### src/rtl/ps2_pkg.sv
// Shared definitions for the PS/2 keyboard front end: scan-code constants,
// receiver/decoder state encodings, the key-level bundle and a small helper
// that applies an extended-code make/break to that bundle.
package ps2_pkg;

    localparam logic [7:0] SC_EXT   = 8'hE0;
    localparam logic [7:0] SC_BRK   = 8'hF0;
    localparam logic [7:0] SC_UP    = 8'h75;
    localparam logic [7:0] SC_DOWN  = 8'h72;
    localparam logic [7:0] SC_LEFT  = 8'h6B;
    localparam logic [7:0] SC_RIGHT = 8'h74;
    localparam logic [7:0] SC_ENTER = 8'h5A;

    // Frame receiver: start bit -> 8 data bits -> parity -> stop.
    typedef enum logic [1:0] {
        RX_IDLE,
        RX_DATA,
        RX_PARITY,
        RX_STOP
    } rx_state_t;

    // Prefix tracker for the byte stream (E0 = extended, F0 = break).
    typedef enum logic [1:0] {
        DEC_NORM,
        DEC_EXT,
        DEC_BRK,
        DEC_EXT_BRK
    } dec_state_t;

    typedef struct packed {
        logic up;
        logic down;
        logic left;
        logic right;
        logic enter;
    } keys_t;

    // Odd parity over {data, parity}: true when the nine bits hold an odd count of ones.
    function automatic logic odd_parity_ok(input logic [7:0] data, input logic par);
        return ^{data, par};
    endfunction

    // Extended-set codes (arrows and keypad enter) drive a key to 'level';
    // anything else leaves the keys alone.
    function automatic keys_t apply_ext(input keys_t k, input logic [7:0] code, input logic level);
        keys_t r;
        r = k;
        case (code)
            SC_UP:    r.up    = level;
            SC_DOWN:  r.down  = level;
            SC_LEFT:  r.left  = level;
            SC_RIGHT: r.right = level;
            SC_ENTER: r.enter = level;
            default:  r = k;
        endcase
        return r;
    endfunction

endpackage

### src/rtl/ps2_key_decoder_if.sv
// Bundle between the PS/2 key decoder and its surroundings: raw PS/2 lines
// in, key levels / scan byte / status pulses out, plus the two FSM states
// for observation.
//
// Handshake: scan_valid is a one-cycle strobe with no ready; scan_code is
// valid in the strobe cycle and holds until the next accepted byte.
// frame_err is a one-cycle strobe and never coincides with scan_valid.
// Key levels are plain levels with no handshake.
interface ps2_key_decoder_if;
    import ps2_pkg::*;

    logic       PS2_clk;
    logic       PS2_data;
    logic       up;
    logic       down;
    logic       left;
    logic       right;
    logic       enter;
    logic [7:0] scan_code;
    logic       scan_valid;
    logic       frame_err;
    rx_state_t  rx_state;
    dec_state_t dec_state;

    // Decoder side.
    modport master (
        input  PS2_clk, PS2_data,
        output up, down, left, right, enter,
        output scan_code, scan_valid, frame_err,
        output rx_state, dec_state
    );

    // Keyboard / consumer side.
    modport slave (
        output PS2_clk, PS2_data,
        input  up, down, left, right, enter,
        input  scan_code, scan_valid, frame_err,
        input  rx_state, dec_state
    );

endinterface

### src/rtl/ps2_frame_rx.sv
// PS/2 frame receiver: synchronizes the raw lines, detects falling edges of
// the PS/2 clock, shifts in an 11-bit frame and emits one byte with a
// valid or error pulse. A frame stalled longer than TIMEOUT_CYCLES is
// abandoned.
// Optional build macro: PS2_PARITY_CHECK_EN (reject frames with even parity).
module ps2_frame_rx
    import ps2_pkg::*;
#(
    parameter int TIMEOUT_CYCLES = 200000,
    parameter int SYNC_STAGES    = 2
) (
    input  logic       clk,
    input  logic       rstn,
    input  logic       ps2_clk,
    input  logic       ps2_data,
    output logic [7:0] rx_byte,
    output logic       rx_valid,
    output logic       rx_err,
    output rx_state_t  rx_state
);

    localparam int TW = $clog2(TIMEOUT_CYCLES + 1);

`ifdef PS2_PARITY_CHECK_EN
    localparam logic PARITY_CHECK = 1'b1;
`else
    localparam logic PARITY_CHECK = 1'b0;
`endif

    logic [SYNC_STAGES-1:0] clk_sync;
    logic [SYNC_STAGES-1:0] data_sync;
    logic                   clk_prev;
    logic                   clk_s;
    logic                   data_s;
    logic                   fall;

    rx_state_t     state_q, state_n;
    logic [7:0]    shift_q, shift_n;
    logic [2:0]    bit_cnt_q, bit_cnt_n;
    logic          par_q, par_n;
    logic [TW-1:0] tmo_q, tmo_n;
    logic [7:0]    byte_q, byte_n;
    logic          valid_q, valid_n;
    logic          err_q, err_n;
    logic          par_good;

    assign clk_s  = clk_sync[SYNC_STAGES-1];
    assign data_s = data_sync[SYNC_STAGES-1];
    assign fall   = clk_prev & ~clk_s;

    // Synchronizers; reset to the idle-high line level so no edge is seen on release.
    always_ff @(posedge clk or negedge rstn) begin
        if (!rstn) begin
            clk_sync  <= '1;
            data_sync <= '1;
            clk_prev  <= 1'b1;
        end else begin
            clk_sync  <= {clk_sync[SYNC_STAGES-2:0], ps2_clk};
            data_sync <= {data_sync[SYNC_STAGES-2:0], ps2_data};
            clk_prev  <= clk_s;
        end
    end

    // Receiver state, datapath and registered output pulses.
    always_ff @(posedge clk or negedge rstn) begin
        if (!rstn) begin
            state_q   <= RX_IDLE;
            shift_q   <= '0;
            bit_cnt_q <= '0;
            par_q     <= 1'b0;
            tmo_q     <= '0;
            byte_q    <= '0;
            valid_q   <= 1'b0;
            err_q     <= 1'b0;
        end else begin
            state_q   <= state_n;
            shift_q   <= shift_n;
            bit_cnt_q <= bit_cnt_n;
            par_q     <= par_n;
            tmo_q     <= tmo_n;
            byte_q    <= byte_n;
            valid_q   <= valid_n;
            err_q     <= err_n;
        end
    end

    // With parity checking off the parity bit is still captured but always passes.
    assign par_good = odd_parity_ok(shift_q, par_q) || !PARITY_CHECK;

    // Next-state logic: advance one bit per PS/2 falling edge, with a timeout override.
    always_comb begin
        state_n   = state_q;
        shift_n   = shift_q;
        bit_cnt_n = bit_cnt_q;
        par_n     = par_q;
        byte_n    = byte_q;
        valid_n   = 1'b0;
        err_n     = 1'b0;
        if (state_q == RX_IDLE || fall) begin
            tmo_n = '0;
        end else begin
            tmo_n = tmo_q + 1'b1;
        end

        case (state_q)
            RX_IDLE: begin
                if (fall && !data_s) begin
                    state_n   = RX_DATA;
                    shift_n   = '0;
                    bit_cnt_n = '0;
                end
            end
            RX_DATA: begin
                if (fall) begin
                    shift_n   = {data_s, shift_q[7:1]};
                    bit_cnt_n = bit_cnt_q + 3'd1;
                    if (bit_cnt_q == 3'd7) begin
                        state_n = RX_PARITY;
                    end
                end
            end
            RX_PARITY: begin
                if (fall) begin
                    par_n   = data_s;
                    state_n = RX_STOP;
                end
            end
            RX_STOP: begin
                if (fall) begin
                    state_n = RX_IDLE;
                    if (data_s && par_good) begin
                        byte_n  = shift_q;
                        valid_n = 1'b1;
                    end else begin
                        err_n = 1'b1;
                    end
                end
            end
            default: state_n = RX_IDLE;
        endcase

        // A stalled frame is dropped; no falling edge this cycle, so no accept can collide.
        if (state_q != RX_IDLE && !fall && tmo_q == TW'(TIMEOUT_CYCLES - 1)) begin
            state_n   = RX_IDLE;
            shift_n   = '0;
            bit_cnt_n = '0;
            tmo_n     = '0;
            err_n     = 1'b1;
        end
    end

    assign rx_byte  = byte_q;
    assign rx_valid = valid_q;
    assign rx_err   = err_q;
    assign rx_state = state_q;

endmodule

### src/rtl/ps2_key_decoder.sv
// PS/2 key decoder top: frame receiver plus the E0/F0 prefix tracker and the
// held-level registers for up/down/left/right/enter. Accepted bytes are also
// reported raw on scan_code/scan_valid (AA/FA included).
// Optional build macro: PS2_PARITY_CHECK_EN (handled in ps2_frame_rx).
module ps2_key_decoder
    import ps2_pkg::*;
#(
    parameter int TIMEOUT_CYCLES = 200000,
    parameter int SYNC_STAGES    = 2
) (
    input  logic                  clk,
    input  logic                  rstn,
    ps2_key_decoder_if.master     bus
);

    logic [7:0] rx_byte;
    logic       rx_valid;
    logic       rx_err;
    rx_state_t  rx_state;

    dec_state_t dec_q, dec_n;
    keys_t      keys_q, keys_n;

    ps2_frame_rx #(
        .TIMEOUT_CYCLES (TIMEOUT_CYCLES),
        .SYNC_STAGES    (SYNC_STAGES)
    ) u_rx (
        .clk      (clk),
        .rstn     (rstn),
        .ps2_clk  (bus.PS2_clk),
        .ps2_data (bus.PS2_data),
        .rx_byte  (rx_byte),
        .rx_valid (rx_valid),
        .rx_err   (rx_err),
        .rx_state (rx_state)
    );

    // Decoder state and key levels; keys land one cycle after scan_valid.
    always_ff @(posedge clk or negedge rstn) begin
        if (!rstn) begin
            dec_q  <= DEC_NORM;
            keys_q <= '0;
        end else begin
            dec_q  <= dec_n;
            keys_q <= keys_n;
        end
    end

    // Prefix tracking: every accepted byte either sets a prefix state or
    // completes a make/break and returns to NORM. E0 always opens an extended code.
    always_comb begin
        dec_n  = dec_q;
        keys_n = keys_q;
        if (rx_valid) begin
            dec_n = DEC_NORM;
            if (rx_byte == SC_EXT) begin
                dec_n = DEC_EXT;
            end else begin
                case (dec_q)
                    DEC_NORM: begin
                        if (rx_byte == SC_BRK) begin
                            dec_n = DEC_BRK;
                        end else if (rx_byte == SC_ENTER) begin
                            keys_n.enter = 1'b1;
                        end
                    end
                    DEC_EXT: begin
                        if (rx_byte == SC_BRK) begin
                            dec_n = DEC_EXT_BRK;
                        end else begin
                            keys_n = apply_ext(keys_q, rx_byte, 1'b1);
                        end
                    end
                    DEC_BRK: begin
                        if (rx_byte == SC_ENTER) begin
                            keys_n.enter = 1'b0;
                        end
                    end
                    DEC_EXT_BRK: begin
                        keys_n = apply_ext(keys_q, rx_byte, 1'b0);
                    end
                    default: dec_n = DEC_NORM;
                endcase
            end
        end
    end

    assign bus.up         = keys_q.up;
    assign bus.down       = keys_q.down;
    assign bus.left       = keys_q.left;
    assign bus.right      = keys_q.right;
    assign bus.enter      = keys_q.enter;
    assign bus.scan_code  = rx_byte;
    assign bus.scan_valid = rx_valid;
    assign bus.frame_err  = rx_err;
    assign bus.rx_state   = rx_state;
    assign bus.dec_state  = dec_q;

endmodule
### src/flat_wrapper.sv
// flat-port wrapper written by rule: the top's interface ports become plain ports
module ps2_key_decoder_flat import ps2_pkg::*;
#(
    parameter int TIMEOUT_CYCLES = 200000,
    parameter int SYNC_STAGES    = 2
)
  (clk, rstn, bus_PS2_clk, bus_PS2_data, bus_up, bus_down, bus_left, bus_right, bus_enter, bus_scan_code, bus_scan_valid, bus_frame_err, bus_rx_state, bus_dec_state);
  ps2_key_decoder_if bus_i ();
  input  logic clk;
  input  logic rstn;
  input wire logic [$bits(bus_i.PS2_clk)-1:0] bus_PS2_clk;
  input wire logic [$bits(bus_i.PS2_data)-1:0] bus_PS2_data;
  output wire logic [$bits(bus_i.up)-1:0] bus_up;
  output wire logic [$bits(bus_i.down)-1:0] bus_down;
  output wire logic [$bits(bus_i.left)-1:0] bus_left;
  output wire logic [$bits(bus_i.right)-1:0] bus_right;
  output wire logic [$bits(bus_i.enter)-1:0] bus_enter;
  output wire logic [$bits(bus_i.scan_code)-1:0] bus_scan_code;
  output wire logic [$bits(bus_i.scan_valid)-1:0] bus_scan_valid;
  output wire logic [$bits(bus_i.frame_err)-1:0] bus_frame_err;
  output wire logic [$bits(bus_i.rx_state)-1:0] bus_rx_state;
  output wire logic [$bits(bus_i.dec_state)-1:0] bus_dec_state;
  assign bus_i.PS2_clk = bus_PS2_clk;
  assign bus_i.PS2_data = bus_PS2_data;
  assign bus_up = bus_i.up;
  assign bus_down = bus_i.down;
  assign bus_left = bus_i.left;
  assign bus_right = bus_i.right;
  assign bus_enter = bus_i.enter;
  assign bus_scan_code = bus_i.scan_code;
  assign bus_scan_valid = bus_i.scan_valid;
  assign bus_frame_err = bus_i.frame_err;
  assign bus_rx_state = bus_i.rx_state;
  assign bus_dec_state = bus_i.dec_state;
  ps2_key_decoder #(.TIMEOUT_CYCLES(TIMEOUT_CYCLES), .SYNC_STAGES(SYNC_STAGES)) u_core (.clk(clk), .rstn(rstn), .bus(bus_i));
endmodule
### config.mk
export PLATFORM = ihp-sg13g2
export DESIGN_NAME = ps2_key_decoder_flat
export DESIGN_NICKNAME = d
export VERILOG_FILES = /design/src/rtl/ps2_pkg.sv /design/src/rtl/ps2_key_decoder_if.sv /design/src/rtl/ps2_frame_rx.sv /design/src/rtl/ps2_key_decoder.sv /design/src/flat_wrapper.sv
export SDC_FILE = /design/constraint.sdc
export NUM_CORES = 1
export LEC_CHECK = 0
export ABC_AREA = 1
export BUFFER_PORTS_ARGS = -buffer_cell sg13g2_buf_2
export CAP_MARGIN = 20
export CORE_ASPECT_RATIO = 1.2
export CORE_UTILIZATION = 50
export CTS_CLUSTER_DIAMETER = 30
export DETAILED_ROUTE_END_ITERATION = 10
export PLACE_DENSITY_LB_ADDON = 0.1
export SETUP_SLACK_MARGIN = 0.1
export SLEW_MARGIN = 5
export SYNTH_ARGS = -nofsm -noshare
export SYNTH_HDL_FRONTEND = slang
export SYNTH_SLANG_ARGS = --single-unit
### constraint.sdc
create_clock -name clk -period 2.9 [get_ports clk]
set_input_delay 0.145 -clock clk [delete_from_list [all_inputs] [get_ports clk]]
set_output_delay 0.145 -clock clk [all_outputs]
set_load 0.02 [all_outputs]
; Yosys cells after proc, flatten, opt, wreduce, memory -nomap -nowiden
; Cells that the tools add are included.
[totals]
output_inout_bits = 19
latchBits = 0
ramBits = 0
rom_bits = 0
mem_count = 0
ff_bits = 53
in_bits = 4
word_cells = 114
[classes]
bitwise = 3
n_eq_ne = 31
n_lt_le_gt_ge = 0
mux = 42
n_div = 0
add_sub_neg = 2
n_mul = 0
n_shift = 0
reduce_logical = 20
[op_table]
columns = op, count
row1 = $eq 8x7->1 const B, 5
row2 = $mux 18, 2
row3 = $mux 8, 3
row4 = $reduce_and 6->1, 4
row5 = $ne 2x2->1 const B, 10
row6 = $add 18x1->18 const B, 1
row7 = $eq 18x18->1 const B, 1
row8 = $mux 1, 18
row9 = $mux 2, 9
row10 = $eq 8x8->1 const B, 2
row11 = $pmux 8 s2, 1
row12 = $ne 3x3->1 const B, 4
row13 = $reduce_and 5->1, 2
row14 = $mux 3, 3
row15 = $eq 2x2->1 const B, 4
row16 = $pmux 2 s4, 1
row17 = $pmux 4 s2, 1
row18 = $pmux 3 s2, 1
row19 = $reduce_and 3->1, 2
row20 = $mux 5, 1
row21 = $eq 2x1->1 const B, 2
row22 = $logic_not 2->1, 2
row23 = $pmux 2 s2, 1
row24 = $reduce_bool 2->1, 2
row25 = 12 further kinds, 16

; Longest topological paths before layout
; Gate-level depths: netlist of the first run.
[depth]
word_depth = 7
mapped_depth = 10
mapped_depth_nobuf = 10

; By module
; Synthesis of the first run repeated with hierarchy kept, for this count alone.
[unflattened]
cells_unflattened = 265
area_unflattened_um2 = 4343.6
[by_module_without_submodules]
columns = module, instances, cells_each, area_per_inst_um2, seq_area_each_um2
row1 = ps2_frame_rx, 1, 204, 3525.3, 2253.5
row2 = ps2_key_decoder, 1, 61, 818.3, 342.9

; Worst setup path after synthesis of the first run
; OpenSTA, ideal clock, no wires.
[synth_timing]
kind = register -> register
from = register u_core.u_rx.tmo_q[0]
to = register u_core.u_rx.tmo_q[17]
synth_period_minus_slack_ns = 1.487
setup_time_ns = 0.119
t_required_ns = 2.781
slack_ns = 1.413
n_path_buf = 0
stages_incl_launch_ff = 10
arrival_ns = 1.367
path_cell_list = dfrbpq_1 > nand3_1 > nor3_2 > nand4_1 > nor3_2 > nand4_1 > nor3_2 > nand3_1 > nand2b_2 > nor2b_2
[synth_between]
elab_chain_len = 3
word_cells_on_any_way = 5
cone_classes = add/sub (1) / eq/ne (1) / mux (2) / reduce/logical (1)
[synth_rtl]
columns = element, line
row1 = start: declaration, ps2_frame_rx.sv:41  ; logic [TW-1:0] tmo_q, tmo_n;
row2 = start signal: assignment, ps2_frame_rx.sv:80  ; tmo_q <= tmo_n;
row3 = $add 18x1->18 / $eq 18x18->1 (equally long branches), "ps2_frame_rx.sv:102, ps2_frame_rx.sv:143"
row4 = $mux 18 / $logic_and 1x1->1 (equally long branches), "ps2_frame_rx.sv:99, ps2_frame_rx.sv:143"
row5 = $mux 18 (*), ps2_frame_rx.sv:143  ; if (state_q != RX_IDLE && !fall && tmo_q == TW'(TIMEOUT_CYCLES - 1)) begin
row6 = net u_core.u_rx.tmo_n[17], ps2_frame_rx.sv:41
; The timed path passes the listed nets; every way through them passes the cells marked *.
; A chain may end at the register's enable or synchronous reset.

; Worst setup path after layout of the first run
[layout_timing]
from = register u_core.u_rx.tmo_q[0]
to = register u_core.u_rx.shift_q[0]
[layout_between]
elab_chain_len = 4
word_cells_on_any_way = 7
cone_classes = eq/ne (3) / mux (1) / reduce/logical (3)
[layout_rtl]
columns = element, line
row1 = $eq 18x18->1 (*), ps2_frame_rx.sv:143
row2 = $logic_and 1x1->1 (*), ps2_frame_rx.sv:143
row3 = $ne 3x1->1 (no source line) (tied with other cells), n/a
row4 = $reduce_and 3->1 (no source line), n/a
row5 = end signal: assignment, ps2_frame_rx.sv:77  ; shift_q <= shift_n;
row6 = end: declaration, ps2_frame_rx.sv:38  ; logic [7:0] shift_q, shift_n;
; Mark *: on every way between the ends. The rest lies on a longest branch, timed or not.

==> results.txt, run 1 <==
----------------------------------------------------
[Placement]
  Worst setup slack after placement ... around 1100 ps
  Total placed instance area ... about 0.0046 mm^2
  Placed wire-length estimate after detailed placement ... between 4000 and 5000 um
  Count of buffers inserted at the top-level ports ... 22
  Routability congestion estimate from global placement ... between 0.4 and 0.5

[Die]
  Inserted tap cell count ... 0
  Initial cell density of the core ... 52.34%
  Die H ... between 100 and 150 um
  I/O Pins ... 23
  Number of rows in the core area ... 26
  Area of the die ... 0.01647 mm^2
  Width of the chip ... roughly 120 um
  Area of the core region ... 0.008303 mm^2

[Logic synthesis]
  Post-synthesis sequential area ratio ... 59.75%
  Cell taking the most area after synthesis ... dfrbpq_1
  Synth Warn # ... 1
  Predominant post-synthesis flop cell ... dfrbpq_1
  Number of library cell types mapped by synthesis ... 24
  Avg Inst Size Synth ... roughly 16 um^2
  Leading cell type by number of instances after synthesis ... dfrbpq_1
  Synthesized net count ... roughly 270
  Proportion of netlist area held by the largest area contributor ... 59.75%
  Synth top area cells ... dfrbpq_1 (60%), nor2_1 (6.2%), inv_1 (5.4%), nand2_1 (5.0%), nor3_1 (4.2%)
  Flop and latch count out of synthesis ... 53
  Number of cells produced by synthesis ... between 200 and 300
  Commonest cells in the synthesized netlist ... dfrbpq_1 (53), inv_1 (43), nor2_1 (37)
  Synth Cell Area ... ~0.0043 mm^2

[Worst setup path]
  Launch point of the worst reg-to-reg path ... u_core.u_rx.tmo_q[0]$_DFF_PN0_
  Reg2Reg Capture Point ... u_core.u_rx.shift_q[0]$_DFFE_PN0P_
  Endpoint class of the critical path ... flip-flop
  Count of cells along the worst register-to-register path ... 10
  Startpoint type of the worst setup path ... flip-flop
  Worst setup path startpoint ... u_core.u_rx.tmo_q[0]$_DFF_PN0_
  Required time at the worst-slack endpoint ... 3020 ps
  Flop2flop setup slack ... roughly 1100 ps
  Setup CP Type ... flip-flop to flip-flop
  Max FO, Critical Path ... 8
  Endpoint of the most critical setup path ... u_core.u_rx.shift_q[0]$_DFFE_PN0P_
  Arr. time, crit path ... between 1500 and 2000 ps

[Pwr]
  Internal power consumption ... between 0.001 and 0.0015 W
  Peak supply drop ... roughly 6 mV
  P_leak ... between 200 and 250 nW
  Clk pwr share ... between 10% and 20%
  Post-layout total power ... 0.001890 W
  Combinational power share ... about a fifth
  Switching power as a share of total power ... a little under a quarter
  Flop pwr share ... 66.4%
  Total power divided by cell area ... roughly 400 mW/mm^2
  Switching Power ... about 0.00045 W

[Routing]
  Remaining number of nets flagged by the antenna check after routing ... 0
  Vias ... approximately 1,800
  Violation count after the first detailed-routing iteration ... 93
  Length of routed wiring on Metal2 ... ~3400 um
  Drt via density ... around 5.8
  Detailed-route wire length per cell ... 19.81 um
  Routed Metal4 length ... between 100 and 150 um
  Pre-Repair DR Iteration Count ... 4
  DRC violation count after routing ... 0
  Routed WL ... around 6000 um
  Metal3 wire length ... between 2000 and 3000 um

[STA]
  Relative slew slack ... a little under nine tenths
  Tcrit/Tclk final ... 62.65%
  RSZ-0062 raised after global routing ... false
  Worst-case clock skew ... approximately 3.4 ps
  Number of max-fanout violations in the final report ... 0
  Final TNS setup ... 0 ps
  Max Freq ... 550.4 MHz
  Actual transition at the worst max-transition pin ... about 350 ps
  Time the final worst path needs with I/O delays and setup ... approximately 1800 ps
  Final-report hold violation count ... 0
  Slew Viols, Final ... 0
  Number of setup violations in the final report ... 0
  Final Worst Setup Slack ... about 1100 ps
  Worst hold-check slack ... between 100 and 150 ps

[Layout]
  Fill cell total of the finished layout ... between 400 and 500
  Nets ... 314
  P&R area growth vs syn ... 10.02%
  Antenna diode count ... 0
  Area of all placed cells without fillers ... between 0.004 and 0.005 mm^2
  Fraction of layout cells with a size suffix above 1 ... 12.86%

[Worst hold path]
  Path category of the worst min-delay check ... input port to asynchronous set/reset pin

[Clock network]
  Clk root buf ... buf_4
  CTS HTree Levels ... 3
  Cts bufs inserted ... 9
  Clock transition time at the flip-flop clock pins of the worst setup and hold paths ... approximately 50 ps
  # clock sinks ... between 50 and 60
  CTS tree ... built
  Number of instances resized during post-cts repair ... 0
  Clock buffer depth ... 2
  Clock insertion delay at the later pin of the skew report ... 230 ps

[GRT]
  Largest net degree at the start of global routing ... 9
  Global-route total usage across every layer ... 5.615%
  Wire length of the first global-routing pass ... ~10,000 um
  Via count of the first global-routing pass ... between 1,500 and 2,000
  Antenna violations before repair ... 0
  Aggregate global routing overflow ... 0

[Run status]
  Status ... finished, final reports clean

[Job]
  Max-Cap Viols ... 0

----------------------------------------------------
## flip-flops by register name, indices dropped and copies added, names as in the netlist, 2 cells and up
register	cells
u_core.bus.dec_state	2
u_core.u_rx.bit_cnt_q	3
u_core.u_rx.clk_sync	2
u_core.u_rx.data_sync	2
u_core.u_rx.rx_byte	8
u_core.u_rx.rx_state	2
u_core.u_rx.shift_q	8
u_core.u_rx.tmo_q	18
## area by class of cell
class / instances / area, um^2 / share of cell area, %
sequential: 53 / 2596 / 54.31
clock inverter: 3 / 16.33 / 0.3416
inverter: 43 / 234.1 / 4.896
multi-input combinational: 166 / 1477 / 30.89
timing repair buffer: 37 / 326.6 / 6.831
clock buffer: 9 / 130.6 / 2.732
## per-stage QoR
step,utilization (%),instances
floorplan,-,265
global placement,55.42,297
detailed placement,55.42,297
CTS,57.19,309
global route,57.58,311
finish,57.58,311
## power by group through the flow
stage	registers (W)	clock network [W]	logic (W)
after floorplan	0.00129	0	0.000241
after global placement	0.00127	0	0.000368
after detailed placement	0.00127	0	0.000369
after CTS	0.00126	0.000278	0.000373
after global routing	0.00127	0.000305	0.000418
final	0.00125	0.000267	0.000367
## worst min path at each step
stage | from | to | slack, ps | cells after the start
3_3_place_gp | u_core.u_rx.clk_sync[0]$_DFF_PN1_ | u_core.u_rx.clk_sync[1]$_DFF_PN1_ | 190 | 0
4_1_cts | bus_PS2_clk | u_core.u_rx.clk_sync[0]$_DFF_PN1_ | 0.1 | 2
5_1_grt | rstn | u_core.u_rx.rx_byte[4]$_DFFE_PN0P_ | 140 | 1
2_1_floorplan | u_core.u_rx.clk_sync[0]$_DFF_PN1_ | u_core.u_rx.clk_sync[1]$_DFF_PN1_ | 180 | 0
6_report | rstn | u_core.u_rx.shift_q[3]$_DFFE_PN0P_ | 150 | 1
3_5_place_dp | u_core.u_rx.clk_sync[0]$_DFF_PN1_ | u_core.u_rx.clk_sync[1]$_DFF_PN1_ | 190 | 0
## placed cells by master (no fill, tap or decap), drive strengths merged
master / instances
dlygate4sd3: 2
or2: 1
nor4: 8
a21o: 1
dfrbpq: 53
nand2: 31
nand3: 8
nand2b: 9
nor2b: 6
nand4: 8
o21ai: 19
nor3: 23
inv: 46
and3: 1
buf: 44
nand3b: 2
a21oi: 11
nor2: 38
## per-layer routing
| layer | GRT usage (%) | up-vias | share of wire [%] |
|---|---|---|---|
| Metal2 | 14.57 | 775 | 55 |
| Metal5 | 0 | - | 0 |
| Metal3 | 8.464 | 19 | 43 |
| Metal4 | 0 | 0 | 2.1 |
| Metal1 | - | 997 | - |
## critical path, cell delays in order (launching register included)
cell      delay (ps)
dfrbpq_1         210
nand3_1          190
nor4_2           210
nand2b_1         140
nor4_1           280
nor3_1           130
nand2_1           60
nand2_2           80
nor2b_2          130
buf_1            200
o21ai_1           80
## logic make-up after synthesis
group                  Yosys count  synth area share (%)
AOI/OAI and AO/OA               31                 6.555
buffers and inverters           46                 6.263
DFF                             53                 59.75
and+or+nand+nor                135                 27.43
## repair_timing
action / in CTS / in global routing
hold buffers: 0 / 2
setup buffers: 0 / 0
endpoints found under the hold margin: 0 / 2
Power figures use the tool's default switching activity.
==> run 2, diff against run 1 <==
==> constraint.sdc (replaced) <==
create_clock -name clk -period 1.7 [get_ports clk]
set_input_delay 0.085 -clock clk [delete_from_list [all_inputs] [get_ports clk]]
set_output_delay 0.085 -clock clk [all_outputs]
set_load 0.02 [all_outputs]
==> run 2 against run 1 <==
Compared with the run above:
- power grew 73%
- cell count grew 5.5%
- global-route usage is essentially flat
- via count grew 2.8%
- first-iteration DRC count grew 14%
- non-clock buffer count grew 17
- clock power grew 72%
- setup slack lost 1000 ps
- utilization grew 1.9 points
- die area is the same
- critical path type unchanged
- maximum frequency grew 11%
- register-to-register slack lost 1000 ps
- largest cell class unchanged
==> results.txt, run 2 (synthesized netlist as in run 1, its figures left out) <==
----------------------------------------------------
[Run status]
  Status ... finished, final reports clean (unchanged)

[Routing]
  DRC violation count after routing ... 0 (unchanged)
  Routed Metal4 length ... 47 um (was 132 um)
  Violation count after the first detailed-routing iteration ... 106 (was 93)
  Routed WL ... 6372 um (was 6160 um)
  Remaining number of nets flagged by the antenna check after routing ... 0 (unchanged)
  Vias ... 1,841 (was 1,791)
  Length of routed wiring on Metal2 ... 3608 um (was 3369 um)
  Metal3 wire length ... 2716 um (was 2658 um)
  Detailed-route wire length per cell ... 19.43 um (was 19.81 um)
  Pre-Repair DR Iteration Count ... 6 (was 4)
  Drt via density ... 5.613 (was 5.759)

[Layout]
  Post-layout utilization of the core ... 59.51% (was 57.58%)
  Antenna diode count ... 0 (unchanged)
  Most frequent cells in the layout ... dfrbpq_1 (51), inv_1 (45), nor2_1 (37) (was dfrbpq_1 (53), inv_1 (46), nor2_1 (37))
  Register name with the most flops ... u_core.u_rx.tmo_q (unchanged)
  Fraction of layout cells with a size suffix above 1 ... 14.94% (was 12.86%)
  P&R area growth vs syn ... 13.70% (was 10.02%)
  Nets ... 331 (was 314)
  Area of all placed cells without fillers ... 0.004941 mm^2 (was 0.004781 mm^2)
  Number of flip-flops under the largest register name ... 18 (unchanged)
  Post-route insts no fill ... 328 (was 311)
  Most common cell after layout, fill and taps aside ... dfrbpq_1 (unchanged)

[STA]
  Actual transition at the worst max-transition pin ... 444.8 ps (was 352.1 ps)
  Time the final worst path needs with I/O delays and setup ... 1644 ps (was 1817 ps)
  Number of max-fanout violations in the final report ... 0 (unchanged)
  Worst-case clock skew ... 4.606 ps (was 3.420 ps)
  Number of setup violations in the final report ... 0 (unchanged)
  Tcrit/Tclk final ... 96.68% (was 62.65%)
  Max Freq ... 608.4 MHz (was 550.4 MHz)
  Slew Viols, Final ... 0 (unchanged)
  RSZ-0062 raised after global routing ... true (was false)
  Relative slew slack ... 82.26% (was 85.96%)
  Final-report hold violation count ... 0 (unchanged)

[Clock network]
  Clk root buf ... buf_4 (unchanged)
  # clock sinks ... 53 (unchanged)
  Clock transition time at the flip-flop clock pins of the worst setup and hold paths ... 50 ps (about the same)
  Cts bufs inserted ... 9 (unchanged)
  CTS HTree Levels ... 3 (unchanged)
  Clock insertion delay at the later pin of the skew report ... 240 ps (was 230 ps)
  Clock buffer depth ... 2 (unchanged)
  CTS tree ... built (unchanged)

[Worst setup path]
  Launch point of the worst reg-to-reg path ... u_core.u_rx.tmo_q[1]$_DFF_PN0_ (was u_core.u_rx.tmo_q[0]$_DFF_PN0_)
  Setup CP Type ... flip-flop to flip-flop (unchanged)
  Startpoint type of the worst setup path ... flip-flop (unchanged)
  Total number of cells along the worst setup path ... 13 (was 10)
  Critical path cell sequence ... nand3_1 > buf_4 > nor3_2 > nand4_1 > buf_2 > nor3_2 > nand4_1 > buf_1 > nor3_2 > buf_1 > buf_1 > nor2_1 > nor3_1 (was nand3_1 > nor4_2 > nand2b_1 > nor4_1 > nor3_1 > nand2_1 > nand2_2 > nor2b_2 > buf_1 > o21ai_1)
  Required time at the worst-slack endpoint ... 1810 ps (was 3020 ps)
  Endpoint class of the critical path ... flip-flop (unchanged)
  Delay of the slowest cell on the worst path ... 200 ps (was 280 ps)
  Slowest-stage cell, CP ... dfrbpq_2 (was nor4_1)
  Max FO, Critical Path ... 4 (was 8)
  Largest delay contributor family on the critical path ... simple AND/OR/NAND/NOR gates (unchanged)
  Flop2flop setup slack ... 60 ps (was 1080 ps)
  Combined buffer and inverter count along the critical path ... 5 (was 1)
  Count of cells along the worst register-to-register path ... 13 (was 10)
  Arr. time, crit path ... 1750 ps (was 1930 ps)
  Reg2Reg Capture Point ... u_core.u_rx.tmo_q[15]$_DFF_PN0_ (was u_core.u_rx.shift_q[0]$_DFFE_PN0P_)

[GRT]
  Global-route total usage across every layer ... 5.578% (was 5.615%)
  Largest net degree at the start of global routing ... 9 (unchanged)
  Wire length of the first global-routing pass ... 10,510 um (was 10,430 um)
  Antenna violations before repair ... 0 (unchanged)
  Via count of the first global-routing pass ... 1,770 (was 1,816)
  Aggregate global routing overflow ... 0 (unchanged)

[Pwr]
  P_leak ... 226.6 nW (was 242.4 nW)
  Combinational power share ... 20.2% (was 19.4%)
  Internal power consumption ... 0.002481 W (was 0.001439 W)
  Flop pwr share ... 65.8% (was 66.4%)
  Clk pwr share ... 14.1% (about the same)
  Total power divided by cell area ... 660.8 mW/mm^2 (was 395.2 mW/mm^2)
  Peak supply drop ... 4.215 mV (was 5.867 mV)
  Switching Power ... 0.0007834 W (was 0.0004498 W)
  Switching power as a share of total power ... 23.99% (was 23.80%)

[Placement]
  Placed wire-length estimate after detailed placement ... 4700 um (was 4716 um)
  Count of buffers inserted at the top-level ports ... 22 (unchanged)
  DP Cell Count ... 299 (was 297)
  Total placed instance area ... 0.004625 mm^2 (was 0.004601 mm^2)
  Routability congestion estimate from global placement ... 0.4544 (was 0.4614)

[Die]
  Width of the chip ... 120.1 um (unchanged)
  Number of rows in the core area ... 26 (unchanged)
  Initial cell density of the core ... 52.34% (unchanged)
  Inserted tap cell count ... 0 (unchanged)
  Area of the core region ... 0.008303 mm^2 (unchanged)
  Die H ... 137.1 um (unchanged)
  I/O Pins ... 23 (unchanged)
  Area of the die ... 0.01647 mm^2 (unchanged)

[Job]
  Max-Cap Viols ... 0 (unchanged)

[Worst hold path]
  Path category of the worst min-delay check ... input port to asynchronous set/reset pin (unchanged)

----------------------------------------------------
-- run 2: timing repair --
item | 4_1_cts | 5_1_grt
setup endpoints to repair | 11 | 18
hold buffers | 2 | 0
setup buffers | 2 | 13
endpoints found under the hold margin | 2 | 0
resized for setup | 0 | 5
pin swaps | 2 | 7
-- run 2: power groups by stage --
stage	clock network (W)	logic [W]	registers, W
finish	0.000459	0.000659	0.00215
global placement	0	0.000641	0.00217
floorplan	0	0.000411	0.00219
global route	0.000522	0.000740	0.00217
detailed placement	0	0.000643	0.00217
CTS	0.000475	0.000655	0.00214
-- run 2: worst reg2reg max path: cells and delay by family (launching register included) --
family                 cells  stage delay [ps]
buffers and inverters      5              500
DFF                        1              200
and+or+nand+nor            8              820
-- run 2: stage by stage --
step / setup TNS (ps) / setup slack (ps) / hold WS (ps) / total power, W
floorplan: 0 / 213.4 / 135.8 / 0.002605
global placement: 0 / 100.3 / 186.2 / 0.002807
detailed placement: 0 / 50.15 / 186.2 / 0.002812
CTS: 0 / 104.8 / 66.44 / 0.003274
global route: -437.7 / -136.3 / 57.07 / 0.003433
finish: 0 / 56.48 / 71.42 / 0.003265
-- run 2: worst max-delay path by stage --
stage                                    from                               to
2_1_floorplan  u_core.u_rx.tmo_q[0]$_DFF_PN0_  u_core.u_rx.tmo_q[17]$_DFF_PN0_
3_3_place_gp   u_core.u_rx.tmo_q[0]$_DFF_PN0_  u_core.u_rx.tmo_q[16]$_DFF_PN0_
3_5_place_dp   u_core.u_rx.tmo_q[0]$_DFF_PN0_  u_core.u_rx.tmo_q[16]$_DFF_PN0_
4_1_cts        u_core.u_rx.tmo_q[0]$_DFF_PN0_  u_core.u_rx.tmo_q[16]$_DFF_PN0_
5_1_grt        u_core.u_rx.tmo_q[1]$_DFF_PN0_  u_core.u_rx.tmo_q[15]$_DFF_PN0_
6_report       u_core.u_rx.tmo_q[1]$_DFF_PN0_  u_core.u_rx.tmo_q[15]$_DFF_PN0_
-- run 2: layout make-up --
| class | instances | area, um^2 |
|---|---|---|
| fill | 464 | 3362 |
| clock buffer | 9 | 130.6 |
| inverter | 43 | 235.9 |
| clock inverter | 3 | 16.33 |
| timing repair buffer | 54 | 469.9 |
| sequential | 53 | 2600 |
| multi-input combinational | 166 | 1488 |
-- run 2: routing by layer --
metal,vias up,share of wire [%],global-route usage [%]
Metal1,1043,-,-
Metal2,785,57,14.82
Metal3,13,43,8.133
Metal4,0,0.74,0
Metal5,-,0,0
